[src/rtl/liic_ll_pkg.sv]
// Shared link-layer types for the transmit priority mux and its matching
// receive demux.
//   ll_chn_t       : channel tag carried on every merged word (LP=0, HP=1)
//   ll_arb_state_t : transmit arbiter grant state
// The packed word {chn, sop, eop, dat} depends on ST_WIDTH, so it is declared
// inside each module that uses it. LL_TAG_W is the width of its non-data part.
package liic_ll_pkg;

  typedef enum logic {
    CHN_LP = 1'b0,
    CHN_HP = 1'b1
  } ll_chn_t;

  typedef enum logic [1:0] {
    ST_IDLE = 2'd0,
    ST_HP   = 2'd1,
    ST_LP   = 2'd2
  } ll_arb_state_t;

  localparam int LL_TAG_W = 3;

endpackage

[src/rtl/liic_ll_skid_buf.sv]
// Two-entry valid/ready register buffer with synchronous clear.
// The output word comes straight from a register. The upstream ready is
// derived only from the fill count, so it is registered too. Because it has two
// entries, full throughput is kept even though ready is registered.
// Ports:
//   clk            : clock
//   i_clr          : synchronous clear (empties buffer, zeroes storage)
//   i_dat/i_val    : upstream word / valid
//   o_rdy          : upstream ready (buffer not full)
//   o_dat/o_val    : downstream word / valid
//   i_rdy          : downstream ready
// Handshake: a word moves on any interface when val & rdy are both high at a
// rising edge. The source holds its word stable while val & !rdy.
module liic_ll_skid_buf #(
  parameter int W = 11
) (
  input  logic         clk,
  input  logic         i_clr,
  input  logic [W-1:0] i_dat,
  input  logic         i_val,
  output logic         o_rdy,
  output logic [W-1:0] o_dat,
  output logic         o_val,
  input  logic         i_rdy
);

  logic [W-1:0] r_mem0;  // head, drives the output
  logic [W-1:0] r_mem1;  // second entry
  logic [1:0]   r_cnt;
  logic         w_push;
  logic         w_pop;

  assign o_rdy  = (r_cnt != 2'd2);
  assign o_val  = (r_cnt != 2'd0);
  assign o_dat  = r_mem0;
  assign w_push = i_val & o_rdy;
  assign w_pop  = o_val & i_rdy;

  always_ff @(posedge clk) begin
    if (i_clr) begin
      r_cnt  <= 2'd0;
      r_mem0 <= '0;
      r_mem1 <= '0;
    end else begin
      case ({w_push, w_pop})
        2'b10: begin
          if (r_cnt == 2'd0) r_mem0 <= i_dat;
          else               r_mem1 <= i_dat;
          r_cnt <= r_cnt + 2'd1;
        end
        2'b01: begin
          r_mem0 <= r_mem1;
          r_cnt  <= r_cnt - 2'd1;
        end
        2'b11: begin
          // A push is only possible below 2 entries, so the count stays unchanged.
          if (r_cnt == 2'd1) begin
            r_mem0 <= i_dat;
          end else begin
            r_mem0 <= r_mem1;
            r_mem1 <= i_dat;
          end
        end
        default: ;
      endcase
    end
  end

endmodule

[src/rtl/liic_ll_prio_mux.sv]
// Link-layer transmit arbiter. It merges the high-priority and low-priority
// packet streams into one tagged stream. Arbitration is per packet: once a
// packet is granted, its channel keeps the grant until its eop word transfers.
// HP normally wins. A starvation guard gives LP the next grant after LP_MAXWAIT
// consecutive HP grants made while LP was waiting.
// Ports:
//   clk, rst                         : clock, synchronous active-high reset
//   ll_linkup                        : link up; low acts exactly like rst
//   hp_i_dat/val/sop/eop, hp_i_rdy   : HP input stream
//   lp_i_dat/val/sop/eop, lp_i_rdy   : LP input stream
//   ll_o_dat/val/sop/eop/chn, ll_o_rdy : merged output (chn 1=HP, 0=LP)
//   o_dbg_state, o_dbg_wait_cnt      : arbiter state and starvation counter
// Handshake: a word moves on any interface when val & rdy are both high at a
// rising edge. The source holds dat/sop/eop stable while val & !rdy.
module liic_ll_prio_mux
  import liic_ll_pkg::*;
#(
  parameter  int ST_WIDTH   = 8,
  parameter  int LP_MAXWAIT = 4,
  localparam int WCNT_W     = $clog2(LP_MAXWAIT + 1)
) (
  input  logic                clk,
  input  logic                rst,
  input  logic                ll_linkup,
  input  logic [ST_WIDTH-1:0] hp_i_dat,
  input  logic                hp_i_val,
  input  logic                hp_i_sop,
  input  logic                hp_i_eop,
  output logic                hp_i_rdy,
  input  logic [ST_WIDTH-1:0] lp_i_dat,
  input  logic                lp_i_val,
  input  logic                lp_i_sop,
  input  logic                lp_i_eop,
  output logic                lp_i_rdy,
  output logic [ST_WIDTH-1:0] ll_o_dat,
  output logic                ll_o_val,
  output logic                ll_o_sop,
  output logic                ll_o_eop,
  output logic                ll_o_chn,
  input  logic                ll_o_rdy,
  output ll_arb_state_t       o_dbg_state,
  output logic [WCNT_W-1:0]   o_dbg_wait_cnt
);

  typedef struct packed {
    ll_chn_t             chn;
    logic                sop;
    logic                eop;
    logic [ST_WIDTH-1:0] dat;
  } ll_word_t;

  localparam logic [WCNT_W-1:0] WCNT_MAX = WCNT_W'(LP_MAXWAIT);

  ll_arb_state_t     r_state;
  ll_arb_state_t     w_grant;
  ll_arb_state_t     w_state_nx;
  logic [WCNT_W-1:0] r_wait_cnt;
  logic [WCNT_W-1:0] w_wait_nx;
  logic              w_clr;
  logic              w_buf_rdy;
  logic              w_hp_xfer;
  logic              w_lp_xfer;
  logic              w_in_val;
  ll_word_t          w_in_word;
  ll_word_t          w_buf_word;

  // Link down clears everything exactly like reset. The far end drops the
  // abandoned partial packet when its own link-layer reset runs.
  assign w_clr = rst | ~ll_linkup;

  // The grant is decided from IDLE in the same cycle, so the first word of a
  // packet is forwarded without a bubble.
  always_comb begin
    w_grant = r_state;
    if (r_state == ST_IDLE) begin
      if (hp_i_val && (!lp_i_val || (r_wait_cnt < WCNT_MAX))) w_grant = ST_HP;
      else if (lp_i_val)                                    w_grant = ST_LP;
      else                                                  w_grant = ST_IDLE;
    end
  end

  assign hp_i_rdy  = ~w_clr & (w_grant == ST_HP) & w_buf_rdy;
  assign lp_i_rdy  = ~w_clr & (w_grant == ST_LP) & w_buf_rdy;
  assign w_hp_xfer = hp_i_val & hp_i_rdy;
  assign w_lp_xfer = lp_i_val & lp_i_rdy;
  assign w_in_val  = w_hp_xfer | w_lp_xfer;

  always_comb begin
    w_in_word = '0;
    if (w_grant == ST_LP) begin
      w_in_word.chn = CHN_LP;
      w_in_word.sop = lp_i_sop;
      w_in_word.eop = lp_i_eop;
      w_in_word.dat = lp_i_dat;
    end else begin
      w_in_word.chn = CHN_HP;
      w_in_word.sop = hp_i_sop;
      w_in_word.eop = hp_i_eop;
      w_in_word.dat = hp_i_dat;
    end
  end

  // Next state and counter. An IDLE grant locks the channel even if the buffer
  // stalls the first word, because the source must hold that word anyway.
  always_comb begin
    w_state_nx = w_grant;
    w_wait_nx  = r_wait_cnt;
    if ((w_hp_xfer && hp_i_eop) || (w_lp_xfer && lp_i_eop)) w_state_nx = ST_IDLE;
    if (r_state == ST_IDLE) begin
      if (!lp_i_val || (w_grant == ST_LP)) begin
        w_wait_nx = '0;
      end else if ((w_grant == ST_HP) && (r_wait_cnt != WCNT_MAX)) begin
        w_wait_nx = r_wait_cnt + 1'b1;
      end
    end
  end

  always_ff @(posedge clk) begin
    if (w_clr) begin
      r_state    <= ST_IDLE;
      r_wait_cnt <= '0;
    end else begin
      r_state    <= w_state_nx;
      r_wait_cnt <= w_wait_nx;
    end
  end

  liic_ll_skid_buf #(
    .W (ST_WIDTH + LL_TAG_W)
  ) u_obuf (
    .clk   (clk),
    .i_clr (w_clr),
    .i_dat (w_in_word),
    .i_val (w_in_val),
    .o_rdy (w_buf_rdy),
    .o_dat (w_buf_word),
    .o_val (ll_o_val),
    .i_rdy (ll_o_rdy)
  );

  assign ll_o_dat       = w_buf_word.dat;
  assign ll_o_sop       = w_buf_word.sop;
  assign ll_o_eop       = w_buf_word.eop;
  assign ll_o_chn       = w_buf_word.chn;
  assign o_dbg_state    = r_state;
  assign o_dbg_wait_cnt = r_wait_cnt;

endmodule
[config.mk]
export PLATFORM = ihp-sg13g2
export DESIGN_NAME = liic_ll_prio_mux
export DESIGN_NICKNAME = d
export VERILOG_FILES = /design/src/rtl/liic_ll_pkg.sv /design/src/rtl/liic_ll_skid_buf.sv /design/src/rtl/liic_ll_prio_mux.sv
export SDC_FILE = /design/constraint.sdc
export NUM_CORES = 1
export LEC_CHECK = 0
export BUFFER_PORTS_ARGS = -buffer_cell sg13g2_buf_2
export CAP_MARGIN = 20
export CORE_MARGIN = 25
export CORE_UTILIZATION = 58
export CTS_CLUSTER_DIAMETER = 60
export DETAILED_ROUTE_END_ITERATION = 7
export PLACE_DENSITY_LB_ADDON = 0.2
export REMOVE_ABC_BUFFERS = 1
export SLEW_MARGIN = 20
export SYNTH_ARGS = -nofsm -noshare
export SYNTH_HDL_FRONTEND = slang
export SYNTH_SLANG_ARGS = --single-unit
[constraint.sdc]
create_clock -name clk -period 3.75 [get_ports clk]
set_clock_uncertainty 0.2 [all_clocks]
set_input_delay 0.75 -clock clk [delete_from_list [all_inputs] [get_ports clk]]
set_output_delay 0.75 -clock clk [all_outputs]
set_load 0.01 [all_outputs]
==> run metrics, run 1 <==
status completed; leakage ~91 nW; Post-Synthesis Cells 188; initial antenna violation count 0; fraction of layout cells with a size suffix above 1 25.4%; worst min path class flip-flop to flip-flop; CTS root buffer buf_4; pwr/cell area between 150 and 200 nW/µm²; number of library cell types mapped by synthesis 31; first-pass GRT wire length 9710 µm; Sw Share between 10% and 20%; Final Cycle Share 70.7%; end point of the critical path lp_i_rdy; well tap count 0; vias in the first global route 1533; VDD IR max 2.07 mV; Metal4 WL post-DR 202 µm; worst r2r src o_dbg_state[1]; routed vias between 1000 and 1500; HPWL after detailed placement 4830 µm; # setup viols final 0; Final Hold Fails 0; crit end category primary output; Clock Latency Late Sink 0.22 ns; Worst EP arrival 1.70 ns; DRT Wirelength just over 6000 µm; largest net degree at the start of global routing 9; GP Congestion 0.486; switching power 0.118 mW; R2R Setup Slk between 1.5 and 2 ns; Final Cell Area between 3000 and 4000 µm²; Top Ports 45; syn_area_per_cell around 16 µm²; critical path class input port to primary output; worst slack at placement 1.08 ns; post-CTS sizing 0; area of the core 4830 µm²; post-synthesis sequential area ratio 47.5%; total of max-cap violations 0; remaining antenna violation count 0; cell-internal power 0.553 mW; Clock Tree Buf Depth 2; Clk network pwr share 24.7%; DR iter-0 viols about 130; #FFs+latches synth 29; DR pass1 iterations 4; total CTS buffers 9; row cnt 18; crit path max fanout 7; Post-Place Cell Area 3510 µm²; Post-Syn Area around 3000 µm²; Post-synth top flop dfrbpq_1; antenna diode count 0; Post-CTS Setup Bufs 0; die area 14800 µm²; DR top layer Metal4; Sink Count 29; max-fanout violation count 0; area grow syn2layout 22.4%; H-tree Lvls 3; Worst Setup SP lp_i_val; Metal3 Wirelength 2490 µm; CTS tree done; Max Slew Vio Count 0; logic gate share of total power 10.5%; Seq pwr share 64.8%; CP required 2.80 ns; Starting Density roughly three fifths; Synth warnings 1; clock transition at the registers of the reported paths 0.03 ns; fin crit period 2.65 ns; worst reg2reg path depth 6; slew at the pin closest to its max-slew limit ~0.60 ns; Wirelength per Cell between 20 and 25 µm; setup TNS 0 ns; Avg Vias per Cell 5.49; DRC viols 0; fin nets slightly below 300; fin util 75.7%; Metal2 WL 3340 µm; global-route usage over all layers around 6.0%; slack of the critical path between 1 and 1.5 ns; number of fill cells ~230; global route total overflow 0; Buffers on Ports 44; max_slew headroom 76.0%; Fmax achieved 377 MHz; Crit Reg-Reg Endpoint u_obuf.o_dat[9]; RSZ-0062 raised after global routing no; cts hold-fix bufs 0; Die Height 122 µm; Die W 122 µm; crit start category input port
[how the worst min path moves through the flow]
| stage | from | to | slack (ns) | depth (start not counted) |
|---|---|---|---|---|
| after floorplan | u_obuf.o_dat[0] | u_obuf.o_dat[0] | 0.09 | 2 |
| after global placement | u_obuf.o_dat[0] | u_obuf.o_dat[0] | 0.07 | 2 |
| after detailed placement | u_obuf.o_dat[2] | u_obuf.o_dat[2] | 0.08 | 2 |
| after CTS | u_obuf.o_dat[2] | u_obuf.o_dat[2] | 0.09 | 2 |
| after global routing | u_obuf.o_dat[7] | u_obuf.o_dat[7] | 0.1 | 2 |
| final | u_obuf.o_dat[2] | u_obuf.o_dat[2] | 0.08 | 2 |
[metal layers]
metal / vias to the layer above / global-route usage, %
Metal1: 803 / -
Metal4: 0 / 0
Metal2: 645 / 16.1
Metal3: 46 / 8.88
Metal5: - / 0
[stage by stage]
step / instances / power (mW) / hold WS [ns]
final: 272 / 0.671 / 0.0806
after global routing: 272 / 0.697 / 0.0971
after CTS: 272 / 0.674 / 0.0857
after detailed placement: 260 / 0.510 / 0.0763
after global placement: 260 / 0.508 / 0.0706
after floorplan: 207 / 0.481 / 0.0877
[flip-flops by register name, summed over array words and instances (netlist names)]
register	count
u_obuf.o_dat	11
o_dbg_state	2
u_obuf.r_cnt	2
o_dbg_wait_cnt	3
u_obuf.r_mem1	11
[Yosys cell counts, types with 2 or more instances]
master,instances,area [µm²]
nor2_1,36,261
dfrbpq_1,29,1420
o21ai_1,25,227
nand2_1,18,131
nor3_1,13,118
mux2_2,10,200
a21oi_1,9,81.6
nand2b_1,6,54.4
nand4_1,4,43.5
a21o_1,3,38.1
and2_1,3,27.2
buf_4,3,43.5
inv_1,3,16.3
nand3b_1,3,38.1
and3_1,2,25.4
buf_1,2,14.5
buf_2,2,18.1
nor2_2,2,21.8
nor2b_1,2,18.1
or2_1,2,18.1
[worst max-delay path: stages]
cell	delay (ns)
buf_2	0.09
inv_4	0.03
a221oi_1	0.51
and3_1	0.23
buf_2	0.09
[cell usage in the layout (no fill, tap or decap), types with 4 or more instances in the layout]
cell type | Yosys | layout
a21oi_1 | 9 | 9
buf_1 | 2 | 9
buf_2 | 2 | 44
buf_4 | 3 | 9
dfrbpq_1 | 29 | 29
inv_1 | 3 | 6
mux2_2 | 10 | 10
nand2_1 | 18 | 18
nand2b_1 | 6 | 6
nand4_1 | 4 | 4
nor2_1 | 36 | 36
nor3_1 | 13 | 13
o21ai_1 | 25 | 25
tiehi | 1 | 29
[power by group through the flow]
stage / clock (mW) / combinational (mW) / sequential [mW]
floorplan: 0 / 0.0411 / 0.440
CTS: 0.169 / 0.0702 / 0.435
finish: 0.166 / 0.0706 / 0.435
detailed placement: 0 / 0.0701 / 0.439
global placement: 0 / 0.0687 / 0.439
global route: 0.183 / 0.0791 / 0.435
[area by class of cell]
type / count / area (µm²) / area share (%)
multi-input cells: 145 / 1390 / 38.0
tie cells: 29 / 210 / 5.75
clock buffers: 9 / 131 / 3.57
inverters: 4 / 27.2 / 0.744
clock inverters: 3 / 16.3 / 0.446
repair buffers: 53 / 464 / 12.7
flip-flops and latches: 29 / 1420 / 38.8
[logic make-up (layout without fill, tap and decap cells)]
family / Yosys count / in the layout / synth area share [%]
multiplexers: 10 / 10 / 6.67
AO/OA/AOI/OAI: 39 / 39 / 12.6
other: 1 / 29 / 0.243
flip-flops: 29 / 29 / 47.5
AND/OR/NAND/NOR: 96 / 96 / 27.2
buffers and inverters: 13 / 69 / 5.76
(Power assumes the default switching activity.)
==> run 2: changes to the inputs <==
--- a/config.mk
+++ b/config.mk
@@ -8,7 +8,7 @@
 export BUFFER_PORTS_ARGS = -buffer_cell sg13g2_buf_2
 export CAP_MARGIN = 20
 export CORE_MARGIN = 25
-export CORE_UTILIZATION = 58
+export CORE_UTILIZATION = 54
 export CTS_CLUSTER_DIAMETER = 60
 export DETAILED_ROUTE_END_ITERATION = 7
 export PLACE_DENSITY_LB_ADDON = 0.2
==> constraint.sdc (replaced) <==
create_clock -name clk -period 2.49 [get_ports clk]
set_clock_uncertainty 0.2 [all_clocks]
set_input_delay 0.498 -clock clk [delete_from_list [all_inputs] [get_ports clk]]
set_output_delay 0.498 -clock clk [all_outputs]
set_load 0.01 [all_outputs]
==> run 2 against run 1 <==
Net effect:
- global-route usage is 0.69 points lower
- cell area is 0.20% higher
- cell count increased by 0.37%
- routed wire length shrank 2.4%
- register-to-register slack lost 1.0 ns
- utilization down 6.6 points
- clock power up 50%
==> run metrics, run 2 (synthesis results as in run 1) <==
remaining antenna violation count 0 (unchanged); slew at the pin closest to its max-slew limit 0.330 ns (-0.272 ns); min-delay src u_obuf.o_dat[1]; Final Cycle Share roughly 77%; vias in the first global route 1568 (+2.3%); area of the core 5310 µm² (+9.8%); Crit Reg-Reg Endpoint u_obuf.o_dat[1]; HPWL after detailed placement 4750 µm (-1.7%); pwr/cell area 275 nW/µm² (+50%); Worst EP arrival 1.21 ns (-0.49 ns); crit end category primary output; VDD IR max 1.29 mV (-38%); crit start category input port; worst reg2reg path depth 6 (unchanged); Post-CTS Setup Bufs 0 (unchanged); Max Slew Vio Count 0 (unchanged); crit path max fanout 5 (-2); DR iter-0 viols 92 (-29%); Starting Density 56.3% (-5.5 points); number of fill cells 277 (+21%); worst min path class flip-flop to flip-flop; CTS root buffer buf_4; slack of the critical path 0.582 ns (-0.517 ns); largest net degree at the start of global routing 9 (unchanged); total of max-cap violations 0 (unchanged); Finished Layout Cells 273 (+0.37%); global route total overflow 0 (unchanged); Buffers on Ports 44 (unchanged); R2R Setup Slk 0.89 ns (-1.00 ns); Die Height 124 µm (+2.1%); critical path class input port to primary output; GP Congestion 0.551 (+13%); DR pass1 iterations 4 (unchanged); Top Ports 45 (unchanged); global-route usage over all layers 5.33% (-0.69 points); total power 1.01 mW (+50%); most common cell after layout, fill and taps aside buf_2; Wirelength per Cell 21.6 µm (-2.8%); initial antenna violation count 0 (unchanged); Clock Latency Late Sink 0.22 ns (about the same); clock transition at the registers of the reported paths 0.04 ns (about the same); cts hold-fix bufs 0 (unchanged); CP required 1.79 ns (-1.01 ns); well tap count 0 (unchanged); setup TNS 0 ns (unchanged); max_slew headroom 86.8% (+11 points); first-pass GRT wire length 9290 µm (-4.4%); routed vias 1454 (-2.7%); Die W 124 µm (+2.1%); leakage 120 nW (+31%); Clock Tree Buf Depth 2 (unchanged); status completed; fin nets 298 (+0.34%); Post-Place Cell Area 3520 µm² (+0.21%); max-fanout violation count 0 (unchanged); Sink Count 29 (unchanged); Final Hold Fails 0 (unchanged); Final Cell Area 3670 µm² (+0.20%); Avg Vias per Cell 5.33 (-3.0%); DRC viols 0 (unchanged); H-tree Lvls 3 (unchanged); die area 15500 µm² (+4.3%); hold path endpoint u_obuf.o_dat[1]; CTS tree done; DRT Wirelength 5890 µm (-2.4%); Placed Instances 261 (+0.38%); fraction of layout cells with a size suffix above 1 25.3% (-0.093 points); commonest cells after routing, fill and taps aside 44 x buf_2, 36 x nor2_1, 29 x dfrbpq_1, 29 x tiehi, 25 x o21ai_1; total CTS buffers 9 (unchanged); row cnt 19 (+1); # setup viols final 0 (unchanged); area grow syn2layout 22.6%; worst slack at placement 0.574 ns (-0.504 ns); post-CTS sizing 0 (unchanged); worst hold path stage count 2 (unchanged); antenna diode count 0 (unchanged); fin crit period 1.91 ns; Fmax achieved around 520 MHz; RSZ-0062 raised after global routing no; worst r2r src o_dbg_state[1]
-- run 2: critical path, stage by stage --
cell	delay (ns)
buf_2	0.09
inv_4	0.03
a221oi_1	0.31
and3_1	0.20
buf_2	0.09
-- run 2: routing by layer --
metal   GRT usage [%]  wire length [µm]  vias up  share of wire (%)
Metal1              -                 -      805                  -
Metal2           13.5              3330      629                 56
Metal3           8.12              2440       20                 41
Metal4          0.358               122        0                2.1
Metal5              0                 0        -                  0
-- run 2: how the worst max path moves through the flow --
stage,from,end,slack (ns),cells after the start
after floorplan,lp_i_val,lp_i_rdy,0.34,3
after global placement,lp_i_val,lp_i_rdy,0.60,5
after detailed placement,lp_i_val,u_obuf.o_dat[1],0.57,7
after CTS,lp_i_val,lp_i_rdy,0.58,5
after global routing,lp_i_val,lp_i_rdy,0.51,5
final,lp_i_val,lp_i_rdy,0.58,5
-- run 2: stage by stage --
step / hold slack, ns / util (%)
after global routing: 0.0987 / 69.1
final: 0.0855 / 69.1
after global placement: 0.0721 / 66.3
after CTS: 0.0878 / 69.1
after floorplan: 0.0877 / -
after detailed placement: 0.0772 / 66.3
-- run 2: cell type report --
cell class	count	area, µm²	share of cell area (%)
Clock inverter	3	16.3	0.445
Inverter	4	27.2	0.742
Timing Repair Buffer	54	472	12.9
Tie cell	29	210	5.74
Multi-Input combinational cell	145	1390	37.9
Clock buffer	9	131	3.56
Sequential cell	29	1420	38.7
-- run 2: where the power goes --
group / internal [mW] / switching (mW)
sequential: 0.648 / 0.00631
combinational: 0.0490 / 0.0567
clock: 0.135 / 0.114
==> run 3: changes to the inputs <==
--- a/config.mk
+++ b/config.mk
@@ -8,7 +8,7 @@
 export BUFFER_PORTS_ARGS = -buffer_cell sg13g2_buf_2
 export CAP_MARGIN = 20
 export CORE_MARGIN = 25
-export CORE_UTILIZATION = 54
+export CORE_UTILIZATION = 49
 export CTS_CLUSTER_DIAMETER = 60
 export DETAILED_ROUTE_END_ITERATION = 7
 export PLACE_DENSITY_LB_ADDON = 0.2
==> constraint.sdc (replaced) <==
create_clock -name clk -period 1.6 [get_ports clk]
set_clock_uncertainty 0.2 [all_clocks]
set_input_delay 0.32 -clock clk [delete_from_list [all_inputs] [get_ports clk]]
set_output_delay 0.32 -clock clk [all_outputs]
set_load 0.01 [all_outputs]
==> run 3 against run 2 <==
Net effect:
- utilization decreased by 4.6 points
- routed wire length increased by 2.1%
- register-to-register slack got worse by 0.65 ns
- first-iteration DRC count increased by 17%
- sequential share of layout area decreased by 0.91 points
- clock power increased by 57%
- sequential power increased by 56%
- non-clock buffer count increased by 8
- worst setup slack got worse by 0.52 ns
- critical path depth unchanged
- combinational power increased by 65%
- count of clock-buffer cells in the layout unchanged
==> run metrics, run 3 (synthesis results as in run 1) <==
well tap count 0 (unchanged); Wirelength per Cell 21.4 µm (-0.80%); total CTS buffers 9 (unchanged); routed vias 1487 (+2.3%); Starting Density 51.2% (-5.1 points); Max Slew Vio Count 0 (unchanged); DRC viols 0 (unchanged); vias in the first global route 1497 (-4.5%); worst r2r src o_dbg_state[1]; most common cell after layout, fill and taps aside buf_2; crit end category primary output; Die W 128 µm (+3.0%); number of fill cells 325 (+17%); GP Congestion 0.515 (-6.7%); status completed; R2R Setup Slk 0.24 ns (-0.65 ns); Final Hold Fails 0 (unchanged); fraction of layout cells with a size suffix above 1 26.7% (+1.4 points); die area 16400 µm² (+6.0%); CTS tree done; Die Height 128 µm (+3.0%); VDD IR max 4.53 mV (+250%); slew at the pin closest to its max-slew limit 0.180 ns (-0.150 ns); remaining antenna violation count 0 (unchanged); end point of the critical path lp_i_rdy; DRT Wirelength 6010 µm (+2.1%); initial antenna violation count 0 (unchanged); row cnt 20 (+1); Sink Count 29 (unchanged); setup TNS 0 ns (unchanged); Avg Vias per Cell 5.29 (-0.64%); CP required 1.08 ns (-0.71 ns); worst min path class flip-flop to flip-flop; CTS root buffer buf_4; fin nets 306 (+2.7%); max-fanout violation count 0 (unchanged); DR iter-0 viols 108 (+17%); Crit Reg-Reg Endpoint u_obuf.o_dat[4]; area grow syn2layout 25.9%; cts hold-fix bufs 0 (unchanged); critical path class flip-flop to primary output; clock transition at the registers of the reported paths 0.04 ns (about the same); Buffers on Ports 44 (unchanged); global-route usage over all layers 5.17% (-0.16 points); Top Ports 45 (unchanged); global route total overflow 0 (unchanged); Worst Setup SP o_dbg_state[1]; slack of the critical path 0.0580 ns (-0.524 ns); DR pass1 iterations 4 (unchanged); Clock Tree Buf Depth 2 (unchanged); worst reg2reg path depth 7 (+1); Worst EP arrival 1.02 ns (-0.19 ns); antenna diode count 0 (unchanged); crit start category flip-flop; RSZ-0062 raised after global routing no; # setup viols final 0 (unchanged); crit path max fanout 8 (+3); pwr/cell area 421 nW/µm² (+53%); first-pass GRT wire length 9010 µm (-3.0%); leakage 145 nW (+21%); Clock Latency Late Sink 0.22 ns (about the same); commonest cells after routing, fill and taps aside 46 x buf_2, 36 x nor2_1, 29 x tiehi; H-tree Lvls 3 (unchanged); HPWL after detailed placement 4750 µm (about the same); largest net degree at the start of global routing 9 (unchanged); max_slew headroom 92.8% (+6.0 points); Fmax achieved 649 MHz; area of the multi-input gates 1390 µm² (unchanged); total of max-cap violations 0 (unchanged); worst slack at placement 0.0762 ns (-0.498 ns); fin crit period around 1.5 ns; area of the core 5840 µm² (+10%); Final Cycle Share 96.4%; Reg area 1420 µm² (+0.25%)
## run 3: critical path, stage by stage (launching register included)
cell and delay, ns:
dfrbpq_2 0.23, inv_1 0.05, a221oi_1 0.18, buf_2 0.14, and3_1 0.12, buf_2 0.08
## run 3: what timing repair did
item	in CTS	in global routing
setup endpoints to repair	1	1
setup buffers	0	2
gates resized for setup	2	1
endpoints found under the hold margin	0	0
## run 3: cell type report
type | count | share of cell area [%]
clock buffers | 9 | 3.47
clock inverters | 3 | 0.434
inverters | 4 | 0.723
multi-input cells | 145 | 36.9
flip-flops and latches | 29 | 37.8
tie cells | 29 | 5.59
repair buffers | 62 | 15.0
## run 3: per-layer routing
| layer | GRT usage, % | vias to the layer above | wire, µm |
|---|---|---|---|
| Metal2 | 12.7 | 651 | 3310 |
| Metal4 | 0 | 0 | 106 |
| Metal3 | 8.44 | 16 | 2590 |
| Metal5 | 0 | - | 0 |
| Metal1 | - | 820 | - |
## run 3: where the power goes
group          total [mW]  switching, mW  internal, mW
Sequential           1.02         0.0101          1.01
Combinational       0.175         0.0901        0.0847
Clock               0.392          0.182         0.211
Total                1.59          0.282          1.30
## run 3: worst min path at each step
stage / from / end / slack, ns / depth (start not counted)
finish: u_obuf.o_dat[3] / u_obuf.o_dat[3] / 0.08 / 2
CTS: u_obuf.o_dat[10] / u_obuf.o_dat[10] / 0.09 / 2
global route: u_obuf.o_dat[10] / u_obuf.o_dat[10] / 0.10 / 2
detailed placement: u_obuf.o_dat[10] / u_obuf.o_dat[10] / 0.08 / 2
global placement: u_obuf.o_dat[4] / u_obuf.o_dat[4] / 0.07 / 2
floorplan: u_obuf.o_dat[0] / u_obuf.o_dat[0] / 0.09 / 2
## run 3: stage by stage
step                util, %  power [mW]  hold slack, ns  cells  instance area [µm²]
CTS                    64.2        1.60          0.0863    279                 3750
detailed placement     61.6        1.20          0.0764    267                 3600
finish                 64.4        1.59          0.0805    281                 3760
global placement       61.6        1.20          0.0717    267                 3600
global route           64.4        1.65           0.101    281                 3760
floorplan                 -        1.13          0.0877    207                 3050
